## config.mk

```make
export PLATFORM = ihp-sg13g2
export DESIGN_NAME = seq_chunk_adder_flat
export DESIGN_NICKNAME = d
export VERILOG_FILES = /design/src/rtl/seq_chunk_adder_if.sv /design/src/rtl/seq_chunk_adder.sv /design/src/flat_wrapper.sv
export SDC_FILE = /design/constraint.sdc
export NUM_CORES = 1
export LEC_CHECK = 0
export ABC_AREA = 1
export BUFFER_PORTS_ARGS = -buffer_cell sg13g2_buf_2
export CAP_MARGIN = 20
export CORE_ASPECT_RATIO = 0.5
export CORE_MARGIN = 35
export CORE_UTILIZATION = 29
export DETAILED_ROUTE_END_ITERATION = 10
export PLACE_DENSITY_LB_ADDON = 0.05
export SLEW_MARGIN = 15
export SYNTH_ARGS = -nofsm -noshare
export SYNTH_HDL_FRONTEND = slang
export SYNTH_SLANG_ARGS = --single-unit
```

## constraint.sdc

```tcl
create_clock -name clk -period 4.19 [get_ports clk]
set_clock_uncertainty 0.05 [all_clocks]
set_input_delay 0.6285 -clock clk [delete_from_list [all_inputs] [get_ports clk]]
set_output_delay 0.6285 -clock clk [all_outputs]
set_load 0.05 [all_outputs]
```

## src/rtl/seq_chunk_adder_if.sv

```systemverilog
// Handshake and data bundle for seq_chunk_adder: requester drives start/operands,
// the adder returns busy/done/sum/cout.
interface seq_chunk_adder_if #(
  parameter int unsigned WIDTH = 128
) ();
  logic             start;
  logic [WIDTH-1:0] a;
  logic [WIDTH-1:0] b;
  logic             cin;
  logic             sub;
  logic             busy;
  logic             done;
  logic [WIDTH-1:0] sum;
  logic             cout;

  modport master (
    output start, a, b, cin, sub,
    input  busy, done, sum, cout
  );

  modport slave (
    input  start, a, b, cin, sub,
    output busy, done, sum, cout
  );
endinterface

```

## src/rtl/seq_chunk_adder.sv

```systemverilog
// Multi-cycle WIDTH-bit adder built on one CHUNK-bit slice, LSB chunk first.
// Define CHUNK_ADDER_SUB_EN to enable subtraction through the sub input.
module seq_chunk_adder #(
  parameter int unsigned WIDTH = 128,
  parameter int unsigned CHUNK = 32
) (
  input logic              clk,
  input logic              rst,
  seq_chunk_adder_if.slave bus
);
  localparam int unsigned NCHUNK = WIDTH / CHUNK;
  localparam int unsigned IdxW   = (NCHUNK > 1) ? $clog2(NCHUNK) : 1;
  localparam int unsigned BaseW  = (WIDTH > 1) ? $clog2(WIDTH) : 1;
  localparam logic [IdxW-1:0] LastIdx = IdxW'(NCHUNK - 1);

  typedef enum logic [1:0] {StIdle, StRun, StFin} state_e;

  state_e           state_q, state_d;
  logic [IdxW-1:0]  idx_q, idx_d;
  logic [WIDTH-1:0] a_q, a_d;
  logic [WIDTH-1:0] b_q, b_d;
  logic [WIDTH-1:0] sum_q, sum_d;
  logic             carry_q, carry_d;
  logic             cout_q, cout_d;

  logic             carry_init;
  logic [BaseW-1:0] base;
  logic [CHUNK-1:0] a_chunk;
  logic [CHUNK-1:0] b_chunk;
  logic [CHUNK:0]   chunk_res;

  assign base    = BaseW'(32'(idx_q) * CHUNK);
  assign a_chunk = a_q[base +: CHUNK];

`ifdef CHUNK_ADDER_SUB_EN
  logic sub_q, sub_d;

  always_comb begin
    sub_d = sub_q;
    if (state_q == StIdle && bus.start) begin
      sub_d = bus.sub;
    end
  end

  always_ff @(posedge clk) begin
    if (rst) begin
      sub_q <= 1'b0;
    end else begin
      sub_q <= sub_d;
    end
  end

  // a - b - cin == a + ~b + ~cin in two's complement
  assign carry_init = bus.cin ^ bus.sub;
  assign b_chunk    = b_q[base +: CHUNK] ^ {CHUNK{sub_q}};
`else
  logic unused_sub;
  assign unused_sub = bus.sub;
  assign carry_init = bus.cin;
  assign b_chunk    = b_q[base +: CHUNK];
`endif

  assign chunk_res = {1'b0, a_chunk} + {1'b0, b_chunk} + {{CHUNK{1'b0}}, carry_q};

  always_comb begin
    state_d = state_q;
    idx_d   = idx_q;
    a_d     = a_q;
    b_d     = b_q;
    sum_d   = sum_q;
    carry_d = carry_q;
    cout_d  = cout_q;
    unique case (state_q)
      StIdle: begin
        if (bus.start) begin
          a_d     = bus.a;
          b_d     = bus.b;
          carry_d = carry_init;
          idx_d   = '0;
          sum_d   = '0;
          cout_d  = 1'b0;
          state_d = StRun;
        end
      end
      StRun: begin
        sum_d[base +: CHUNK] = chunk_res[CHUNK-1:0];
        carry_d              = chunk_res[CHUNK];
        if (idx_q == LastIdx) begin
          cout_d  = chunk_res[CHUNK];
          idx_d   = '0;
          state_d = StFin;
        end else begin
          idx_d = idx_q + 1'b1;
        end
      end
      StFin:   state_d = StIdle;
      default: state_d = StIdle;
    endcase
  end

  always_ff @(posedge clk) begin
    if (rst) begin
      state_q <= StIdle;
      idx_q   <= '0;
      a_q     <= '0;
      b_q     <= '0;
      sum_q   <= '0;
      carry_q <= 1'b0;
      cout_q  <= 1'b0;
    end else begin
      state_q <= state_d;
      idx_q   <= idx_d;
      a_q     <= a_d;
      b_q     <= b_d;
      sum_q   <= sum_d;
      carry_q <= carry_d;
      cout_q  <= cout_d;
    end
  end

  assign bus.busy = (state_q == StRun);
  assign bus.done = (state_q == StFin);
  assign bus.sum  = sum_q;
  assign bus.cout = cout_q;
endmodule

```

## src/flat_wrapper.sv

```systemverilog
// flat-port wrapper written by rule: the top's interface ports become plain ports
module seq_chunk_adder_flat 
#(
  parameter int unsigned WIDTH = 128,
  parameter int unsigned CHUNK = 32
)
  (clk, rst, bus_start, bus_a, bus_b, bus_cin, bus_sub, bus_busy, bus_done, bus_sum, bus_cout);
  seq_chunk_adder_if #(.WIDTH(WIDTH)) bus_i ();
  input logic clk;
  input logic rst;
  input wire logic [$bits(bus_i.start)-1:0] bus_start;
  input wire logic [$bits(bus_i.a)-1:0] bus_a;
  input wire logic [$bits(bus_i.b)-1:0] bus_b;
  input wire logic [$bits(bus_i.cin)-1:0] bus_cin;
  input wire logic [$bits(bus_i.sub)-1:0] bus_sub;
  output wire logic [$bits(bus_i.busy)-1:0] bus_busy;
  output wire logic [$bits(bus_i.done)-1:0] bus_done;
  output wire logic [$bits(bus_i.sum)-1:0] bus_sum;
  output wire logic [$bits(bus_i.cout)-1:0] bus_cout;
  assign bus_i.start = bus_start;
  assign bus_i.a = bus_a;
  assign bus_i.b = bus_b;
  assign bus_i.cin = bus_cin;
  assign bus_i.sub = bus_sub;
  assign bus_busy = bus_i.busy;
  assign bus_done = bus_i.done;
  assign bus_sum = bus_i.sum;
  assign bus_cout = bus_i.cout;
  seq_chunk_adder #(.WIDTH(WIDTH), .CHUNK(CHUNK)) u_core (.clk(clk), .rst(rst), .bus(bus_i));
endmodule
```

# == Word-level counts from Yosys, hierarchy flattened ==
# Index checks and enable logic that the tools add are counted.
# word_totals
in_bits,261
rom_bits,0
register_bits,390
out_inout_bits,131
mem_count,0
elab_cells,40
latchBits,0
ramBits,0
# op_classes
n_lt_le_gt_ge,0
eq_ne,5
muxes,14
shift,4
addsub,4
n_mul,0
n_bitwise,0
reduce_logical,6
n_div,0
# op_table
operator,n
$pmux W128 S2,1
$shiftx A128 B8 Y32,2
$bwmux W128,1
$mux W128,1
$shift A32 B9 Y128 const A,1
$shiftx A32 B9 Y128,1
$add A32 B32 Y33,1
$add A33 B1 Y33,1
$neg A7 Y9,1
$mux W2,4
$pmux W2 S2,2
$reduce_and A2 Y1,3
$eq A2 B2 Y1 const B,2
$pmux W1 S2,2
$mux W1,3
$reduce_and A3 Y1,1
$add A2 B1 Y2 const B,1
$eq A2 B1 Y1 const B,1
$logic_not A2 Y1,1
$ne A2 B1 Y1 const B,1
$ne A2 B2 Y1 const B,1
$reduce_bool A2 Y1,1

# == Depth between registers and ports, before layout ==
# Gate-level depths: netlist (run 1).
# logic_depth
word_depth,6
depth_mapped,44
depth_no_buf,42

# == Worst setup path after synthesis (run 1) ==
# OpenSTA, ideal clock, no wires.
# synth_path
path_type,reg-to-reg
from,reg u_core.idx_q[1]
to,"reg u_core.sum_q[60], in the netlist u_core.bus.sum[60]"
setup_time_ns,0.124
required_time_ns,4.016
stages_incl_launch_ff,39
slack_ns,1.349
period_less_slack_ns,2.841
n_path_buf,3
t_arrival_ns,2.666
path_cell_list,dfrbpq_1 > buf_16 > inv_8 > nand2_2 > buf_8 > o21ai_1 > a21oi_2 > xor2_1 > nand2_2 > nand2_2 > nand2_2 > nand2_2 > nand2_2 > nand3_1 > nand3_1 > nand2_2 > nand2_2 > nand3b_1 > [... 3 more ...] > nand2_2 > nand3b_1 > nand2_2 > nand3_1 > nand2_2 > nand3_1 > nand2_2 > nand3_1 > nand2_2 > nand2_2 > nand2_2 > nand2_2 > nand2_2 > nand3_1 > nand3_1 > buf_8 > nand3_1 > a21oi_2
# synth_between
elab_chain_len,6
word_cells_on_any_way,9
classes_between,add/sub (3); shift (4); mux (2)
# synth_lines
item,line,text
"start, declared",seq_chunk_adder.sv:19,"logic [IdxW-1:0] idx_q, idx_d;"
"start signal, assigned",seq_chunk_adder.sv:112,idx_q <= idx_d;
$shiftx A128 B8 Y32 (on tied branches),"seq_chunk_adder.sv:33, seq_chunk_adder.sv:60",
$add A32 B32 Y33,seq_chunk_adder.sv:63,"assign chunk_res = {1'b0, a_chunk} + {1'b0, b_chunk} + {{CHUNK{1'b0}}, carry_q};"
$add A33 B1 Y33,seq_chunk_adder.sv:63,
$shiftx A32 B9 Y128,seq_chunk_adder.sv:86,sum_d[base +: CHUNK] = chunk_res[CHUNK-1:0];
$bwmux W128 *,seq_chunk_adder.sv:86,
$pmux W128 S2 *,seq_chunk_adder.sv:73,unique case (state_q)
"end signal, assigned",seq_chunk_adder.sv:115,sum_q <= sum_d;
"end, declared",seq_chunk_adder.sv:22,"logic [WIDTH-1:0] sum_q, sum_d;"
# Mark *: on every way between the ends. The rest lies on a longest branch, timed or not.
# A chain may end at the register's enable or synchronous reset.

# == Worst setup path in the final report (run 1) ==
# layout_path
from,reg u_core.idx_q[1]
to,"reg u_core.sum_q[26], in the netlist u_core.bus.sum[26]"
# The elaborated chain is that of the path after synthesis.

==> reports/qor.txt, run 1 <==
status = completed
clock latency on the worst-skew pair = 300 ps
Max Fclk = 266 MHz
root buf cell = buf_16
Reg area = 19,100 sq um
pin count of the biggest net entering global routing = 9
crit path launch type = register
gr usage total = 7.30%
Worst VDD drop = 7750 uV
slowest stage delay, CP = 310 ps
starting DRC count in detailed routing = 627
slowest library cell on the worst path = nand4_1
total grt overflow = 0
pre-CTS setup slack = 393 ps
setup TNS = 0 ps
P_int = 7860 uW
die height = 316 um
Synth Register Bits = 390
post-CTS sizing = 0
hold crit path type = register to register
crit path max fanout = 8
fin crit period = 3750 ps
Rel. slew slack = 74.8%
Clk pwr share = 35.2%
Top FF cell, synth = dfrbpq_1
Area growth, synth to finish = 26.1%
Num CTS Buffers = 58
max_cap viols = 0
DRT Wirelength = 103,000 um
Comb pwr share = 10.2%
Netlist cell types = 31
IO Port Bufs = 390
initial antenna violation count = 0
num tapcells = 0
final net count = 3,388
CP arrival = 3870 ps
period utilization = 89.6%
ant diodes = 0
Leakage = 4.83 uW
DR vias/cell = 5.32
CP endpoint kind = register
Worst Tran Pin Value = 633 ps
Seq/Total Area, Yosys = 54.5%
Initial Util = 29.5%
num rows = 64
Hold-fix buffers, CTS = 0
Vias = 16,669
total power per unit cell area = 223 nW/um^2
Ys Warns = 1
Detailed Routing Iterations Pass 1 = 4
DR WL/cell = 32.9 um
first-pass GRT wire length = 143,000 um
Net Sw Power = 2000 uW
Core Box Area = 119,000 sq um
Crit Path Category = register to register
Setup Buffers After CTS = 0
io pins = 392
synthesized area per cell = 15.7 sq um
fillcell total = 7,834
CTS H-Tree Depth = 3
max-fanout violation count = 0
RSZ-0062 raised after global routing = no
Clock Sinks = 390
GPL Wtd Cong = 0.482
number of global-route vias before repair = 17,742
synthesized instance count = 2,229
most used cell, CP = nand2_2
share of layout cells above drive strength 1 = 16.9%
remaining antenna violation count after routing = 0
post-synthesis cell area = 35,000 sq um
clock tree buffer depth = 3
final setup fails = 0
CTS tree = done
Util after Layout = 37.2%
Worst-path clk slew = 30 ps
DRC = 0
total power = 9860 uW
most common cell after layout, fill and taps aside = a21oi_1
Final WS setup = 436 ps
dpl hpwl = 85,100 um
Critical Path RT = 4310 ps
Die ar. = 177,000 sq um
sequential power share = 54.5%
area occupied by multi-input gates = 12,400 sq um
Die X = 562 um
final hold violations = 0
commonest non-fill, non-tap cells in the layout = a21oi_1 (419), buf_2 (395), dfrbpq_1 (390), tiehi (390), o21ai_1 (350)
Switching Fraction = 20.2%
fin. max-slew vios = 0
[worst max-delay path: cells and delay by family (launching register included)]
family	cells	cell delay, ps
and+or+nand+nor	18	1800
AOI/OAI and AO/OA	4	400
buffers and inverters	5	1130
DFF	1	260
[Yosys cell counts, types with 13 or more instances]
master | count | share of area (%)
nand3_1 | 35 | 0.91
dfrbpq_1 | 390 | 55
a22oi_1 | 33 | 1.0
a221oi_1 | 52 | 2.2
a21oi_1 | 419 | 11
xnor2_1 | 13 | 0.54
nor2_1 | 88 | 1.8
buf_8 | 16 | 1.1
nand2_1 | 255 | 5.3
nor2b_1 | 18 | 0.47
o21ai_1 | 350 | 9.1
buf_1 | 135 | 2.8
inv_1 | 299 | 4.6
nand2_2 | 39 | 1.2
[final cells by class]
cell class              instances  share of cell area, %
clock inverters                 1                 0.0164
tie cells                     390                   6.40
repair buffers                624                   11.9
multi-input cells            1360                   28.0
flip-flops and latches        390                   43.2
clock buffers                  65                   6.67
inverters                     303                   3.82
[stage by stage]
stage                     area, sq um  hold slack, ps  std cells
after floorplan                 37900             219       2618
after global placement          41200             231       3067
after detailed placement        41200             233       3067
after CTS                       44200             240       3133
after global routing            44200             251       3133
final                           44200             236       3133
[final timing paths]
kind	startpoint	to	slack [ps]	cells after the start
setup / recovery	u_core.idx_q[1]$_SDFFE_PP0P_	u_core.bus.sum[26]$_SDFFE_PP0P_	440	27
hold / removal	u_core.b_q[118]$_SDFFE_PP0P_	u_core.b_q[118]$_SDFFE_PP0P_	240	2
setup reg to reg	u_core.idx_q[1]$_SDFFE_PP0P_	u_core.bus.sum[26]$_SDFFE_PP0P_	440	27
hold reg to reg	u_core.b_q[118]$_SDFFE_PP0P_	u_core.b_q[118]$_SDFFE_PP0P_	240	2
[cells by family after synthesis]
family                 Yosys count  synth area share [%]
XOR/XNOR                        23                 0.953
other                            1                0.0207
flip-flops                     390                  54.5
AND/OR/NAND/NOR                478                  11.0
buffers and inverters          478                  10.2
AO/OA/AOI/OAI                  859                  23.3
[layer usage]
layer	GRT usage (%)	wire [um]
Metal5	0	0
Metal4	0	729
Metal3	11.0	41200
Metal2	19.0	61100
[state kept, by name (all words and copies together), names as in the netlist]
name,flops
u_core.state_q,2
u_core.bus.cout,1
u_core.idx_q,2
u_core.carry_q,1
u_core.bus.sum,128
u_core.a_q,128
u_core.b_q,128
[power by group through the flow]
stage	Sequential [uW]	Combinational [uW]	Clock [uW]
6_report	5380	1010	3470
5_1_grt	5390	1160	3670
4_1_cts	5380	1040	3530
3_5_place_dp	5420	1040	0
3_3_place_gp	5420	1040	0
2_1_floorplan	5450	594	0
No activity file was read; power rests on OpenSTA's default activity.
==> inputs of run 2 (changes only) <==
--- a/config.mk
+++ b/config.mk
@@ -7,10 +7,11 @@
 export LEC_CHECK = 0
 export ABC_AREA = 1
 export BUFFER_PORTS_ARGS = -buffer_cell sg13g2_buf_2
-export CAP_MARGIN = 20
+export CAP_MARGIN = 10
 export CORE_ASPECT_RATIO = 0.5
 export CORE_MARGIN = 35
 export CORE_UTILIZATION = 29
+export CTS_BUF_LIST = sg13g2_buf_4 sg13g2_buf_8
 export DETAILED_ROUTE_END_ITERATION = 10
 export PLACE_DENSITY_LB_ADDON = 0.05
 export SLEW_MARGIN = 15
==> reports/qor.txt, run 2 (synthesis gave the netlist of run 1 again) <==
gr usage total = 7.29%
fillcell total = 7,949
first-pass GRT wire length = 143,000 um
io pins = 392
Vias = 16,603
Clock Sinks = 390
slowest stage delay, CP = 320 ps
Crit Path Category = register to register
DR WL Metal4 = 855 um
max-fanout violation count = 0
IO Port Bufs = 390
Initial Util = 29.5%
initial antenna violation count = 0
setup TNS = 0 ps
Critical Path RT = 4350 ps
Worst-path clk slew = 30 ps
DRT Wirelength = 103,000 um
total power per unit cell area = 200 nW/um^2
fin crit period = 3710 ps
ant diodes = 0
Worst Tran Pin Value = 705 ps
crit path launch type = register
clock tree buffer depth = 3
Area growth, synth to finish = 22.2%
final hold violations = 0
total grt overflow = 0
Leakage = 4.87 uW
most used cell, CP = nand2_2
starting DRC count in detailed routing = 662
commonest non-fill, non-tap cells in the layout = a21oi_1 (419), buf_2 (395), dfrbpq_1 (390), tiehi (390), o21ai_1 (350)
slowest library cell on the worst path = nand4_1
clock latency on the worst-skew pair = 340 ps
dpl hpwl = 85,100 um
most common cell after layout, fill and taps aside = a21oi_1
Placed Cells incl. Taps = 3,067
CP endpoint kind = register
Worst VDD drop = 4640 uV
Final WS setup = 477 ps
final setup fails = 0
pin count of the biggest net entering global routing = 9
max_cap viols = 0
CTS H-Tree Depth = 3
Metal3 routed WL = 41,300 um
remaining antenna violation count after routing = 0
cell area after layout = 42,800 sq um
share of layout cells above drive strength 1 = 17.0%
num rows = 64
Die X = 562 um
Largest delay share family, worst path = simple AND/OR/NAND/NOR gates
CP arrival = 3870 ps
fin. max-slew vios = 0
Num CTS Buffers = 58
die height = 316 um
Rel. slew slack = 71.9%
final net count = 3,389
status = completed
Util after Layout = 36.0%
num tapcells = 0
Detailed Routing Iterations Pass 1 = 5
root buf cell = buf_8
DRC = 0
GPL Wtd Cong = 0.482
DR WL/cell = 32.9 um
wl on Metal2 = 60,900 um
number of buffers and inverters on the critical path = 5
period utilization = 88.6%
Max Fclk = 269 MHz
Post-Layout Cell Count = 3,134
crit path max fanout = 8
CTS tree = done
hold crit path type = register to register
RSZ-0062 raised after global routing = no
pre-CTS setup slack = 393 ps
Die ar. = 177,000 sq um
DR vias/cell = 5.30
number of global-route vias before repair = 17,755
Core Box Area = 119,000 sq um
placed cell area = 41,200 sq um
-- run 2: power breakdown --
group,internal (uW),switching (uW)
Sequential,5300,70.0
Combinational,306,712
Clock,1140,1030
Total,6740,1810
-- run 2: final cells by class --
| type | count | area [sq um] | area share [%] |
|---|---|---|---|
| flip-flops and latches | 390 | 19100 | 44.6 |
| multi-input cells | 1360 | 12400 | 28.9 |
| repair buffers | 625 | 5270 | 12.3 |
| tie cells | 390 | 2830 | 6.61 |
| inverters | 303 | 1690 | 3.95 |
| clock buffers | 65 | 1530 | 3.58 |
| clock inverters | 1 | 7.26 | 0.0170 |
-- run 2: worst reg2reg max path, stage by stage (launching register included) --
cell,delay (ps)
dfrbpq_1,270
buf_1,210
buf_1,210
buf_1,220
buf_1,250
buf_1,220
o21ai_1,80
a21oi_1,110
a221oi_1,110
nand2_1,120
nor2b_1,150
nand3_1,150
nand2_2,60
nand3b_1,100
nand2_2,50
nand3_1,100
nand2_2,50
nand3_1,110
nand2_2,60
nand3_1,80
nand2_2,60
nand2_2,50
nand2_2,50
nand2_2,100
nand2_2,60
nand4_1,320
nand3_1,130
a21oi_1,80
-- run 2: final timing paths --
kind | startpoint | endpoint | slack (ps) | depth (start not counted)
worst min register to register | u_core.b_q[118]$_SDFFE_PP0P_ | u_core.b_q[118]$_SDFFE_PP0P_ | 240 | 2
worst min-delay path | u_core.b_q[118]$_SDFFE_PP0P_ | u_core.b_q[118]$_SDFFE_PP0P_ | 240 | 2
worst max-delay path | u_core.idx_q[1]$_SDFFE_PP0P_ | u_core.bus.sum[26]$_SDFFE_PP0P_ | 480 | 27
worst max register to register | u_core.idx_q[1]$_SDFFE_PP0P_ | u_core.bus.sum[26]$_SDFFE_PP0P_ | 480 | 27
-- run 2: routing by layer --
layer | global-route usage, % | share of wire [%]
Metal4 | 0 | 0.83
Metal2 | 18.9 | 59
Metal5 | 0 | 0
Metal3 | 11.0 | 40
-- run 2: what timing repair did --
action,CTS,global route
endpoints found under the setup margin,0,1
setup buffers,0,1
resized for setup,0,0
hold buffers,0,0
-- run 2: stage by stage --
stage | hold WS (ps) | total power (uW)
after floorplan | 219 | 6040
after global placement | 231 | 6450
after detailed placement | 233 | 6460
after CTS | 242 | 8640
after global routing | 254 | 8900
final | 238 | 8560
==> inputs of run 3 (changes only) <==
==> constraint.sdc (replaced) <==
create_clock -name clk -period 4.3 [get_ports clk]
set_clock_uncertainty 0.05 [all_clocks]
set_input_delay 0.645 -clock clk [delete_from_list [all_inputs] [get_ports clk]]
set_output_delay 0.645 -clock clk [all_outputs]
set_load 0.05 [all_outputs]
==> reports/qor.txt, run 3 (synthesis gave the netlist of run 1 again) <==
sequential power share = 62.8%
CP endpoint kind = register
dpl hpwl = 85,200 um
crit path launch type = register
total power = 8320 uW
num tapcells = 0
Area growth, synth to finish = 22.0%
io pins = 392
Critical Path RT = 4450 ps
Die X = 562 um
ant diodes = 0
Clk pwr share = 25.4%
DRC = 0
starting DRC count in detailed routing = 741
placed cell area = 41,200 sq um
Detailed Routing Iterations Pass 1 = 4
final setup fails = 0
Worst Tran Pin Value = 608 ps
Crit Path Category = register to register
WP depth = 33
GPL Wtd Cong = 0.482
Setup Buffers After CTS = 0
total grt overflow = 0
fin crit period = 3760 ps
total power per unit cell area = 195 nW/um^2
Max Fclk = 266 MHz
Clock Sinks = 390
fin. max-slew vios = 0
max-fanout violation count = 0
FF-to-FF setup slack = 540 ps
die height = 316 um
RR Startpoint = u_core.idx_q[1]$_SDFFE_PP0P_
CP Launch Point = u_core.idx_q[1]$_SDFFE_PP0P_
CTS H-Tree Depth = 3
Comb pwr share = 11.8%
CP Capture Point = u_core.bus.sum[22]$_SDFFE_PP0P_
IO Port Bufs = 390
initial antenna violation count = 0
CP arrival = 3910 ps
final net count = 3,384
number of global-route vias before repair = 17,740
slowest stage delay, CP = 430 ps
Die ar. = 177,000 sq um
final hold violations = 0
slowest library cell on the worst path = xnor2_1
DRT Wirelength = 102,000 um
worst r2r path cells = 33
Num CTS Buffers = 58
number of buffers and inverters on the critical path = 1
first-pass GRT wire length = 143,000 um
P_int = 6560 uW
status = completed
hold crit path type = register to register
share of layout cells above drive strength 1 = 16.9%
cell area after layout = 42,700 sq um
commonest non-fill, non-tap cells in the layout = a21oi_1 (419), buf_2 (393), dfrbpq_1 (390), tiehi (390), o21ai_1 (350)
DR vias/cell = 5.34
Worst Hold Depth = 2
Vias = 16,724
most common cell after layout, fill and taps aside = a21oi_1
setup TNS = 0 ps
Net Sw Power = 1750 uW
most used cell, CP = nand2_2
post-CTS sizing = 0
Rel. slew slack = 75.8%
worst r2r dst = u_core.bus.sum[22]$_SDFFE_PP0P_
Core Box Area = 119,000 sq um
Util after Layout = 36.0%
Switching Fraction = 21.1%
period utilization = 87.5%
clock tree buffer depth = 3
Largest delay share family, worst path = simple AND/OR/NAND/NOR gates
Initial Util = 29.5%
root buf cell = buf_8
Worst VDD drop = 4460 uV
max_cap viols = 0
gr usage total = 7.25%
Leakage = 4.87 uW
DR WL/cell = 32.7 um
CTS tree = done
num rows = 64
RSZ-0062 raised after global routing = no
clock latency on the worst-skew pair = 340 ps
Worst-path clk slew = 40 ps
crit path max fanout = 8
Hold-fix buffers, CTS = 0
pin count of the biggest net entering global routing = 9
remaining antenna violation count after routing = 0
[run 3: changes by cell type in the layout (fill, tap and decap cells not counted), sizes merged]
cell,previous run,this run
buf,690,685
inv,304,305
[run 3: tightest hold or removal path, cell delays in order, from the launching register on]
cell	delay [ps]
dfrbpq_1	170
inv_1	40
a21oi_1	50
[run 3: cell type report]
cell class | count | area [sq um]
Timing Repair Buffer | 620 | 5210
Sequential cell | 390 | 19100
Clock inverter | 2 | 10.9
Tie cell | 390 | 2830
Multi-Input combinational cell | 1360 | 12400
Fill cell | 7974 | 76000
Clock buffer | 65 | 1530
Inverter | 303 | 1690
[run 3: worst min-delay path by stage]
stage                                 startpoint                           end  slack [ps]
global placement    u_core.a_q[108]$_SDFFE_PP0P_  u_core.a_q[108]$_SDFFE_PP0P_         230
floorplan            u_core.a_q[64]$_SDFFE_PP0P_   u_core.a_q[64]$_SDFFE_PP0P_         220
global route        u_core.b_q[113]$_SDFFE_PP0P_  u_core.b_q[113]$_SDFFE_PP0P_         250
CTS                 u_core.b_q[114]$_SDFFE_PP0P_  u_core.b_q[114]$_SDFFE_PP0P_         250
detailed placement   u_core.b_q[91]$_SDFFE_PP0P_   u_core.b_q[91]$_SDFFE_PP0P_         230
finish              u_core.a_q[119]$_SDFFE_PP0P_  u_core.a_q[119]$_SDFFE_PP0P_         240
[run 3: power by group through the flow]
stage	registers, uW	clock network [uW]	logic (uW)
detailed placement	5280	0	1010
CTS	5230	2160	1010
finish	5230	2110	982
global route	5240	2300	1120
floorplan	5310	0	578
global placement	5280	0	1010
[run 3: routing by layer]
| metal | part of all wire [%] | wire length [um] | GRT usage [%] | vias to the layer above |
|---|---|---|---|---|
| Metal1 | - | - | - | 9126 |
| Metal2 | 59 | 60600 | 19.0 | 7485 |
| Metal3 | 40 | 40800 | 10.9 | 111 |
| Metal4 | 0.94 | 958 | 0 | 2 |
| Metal5 | 0.020 | 20 | 0 | - |
[run 3: per-stage QoR]
stage	hold slack (ps)	std cells	worst slack [ps]
after CTS	245	3130	499
after global placement	230	3063	569
after floorplan	219	2618	1460
final	241	3130	536
after detailed placement	235	3063	512
after global routing	255	3130	100
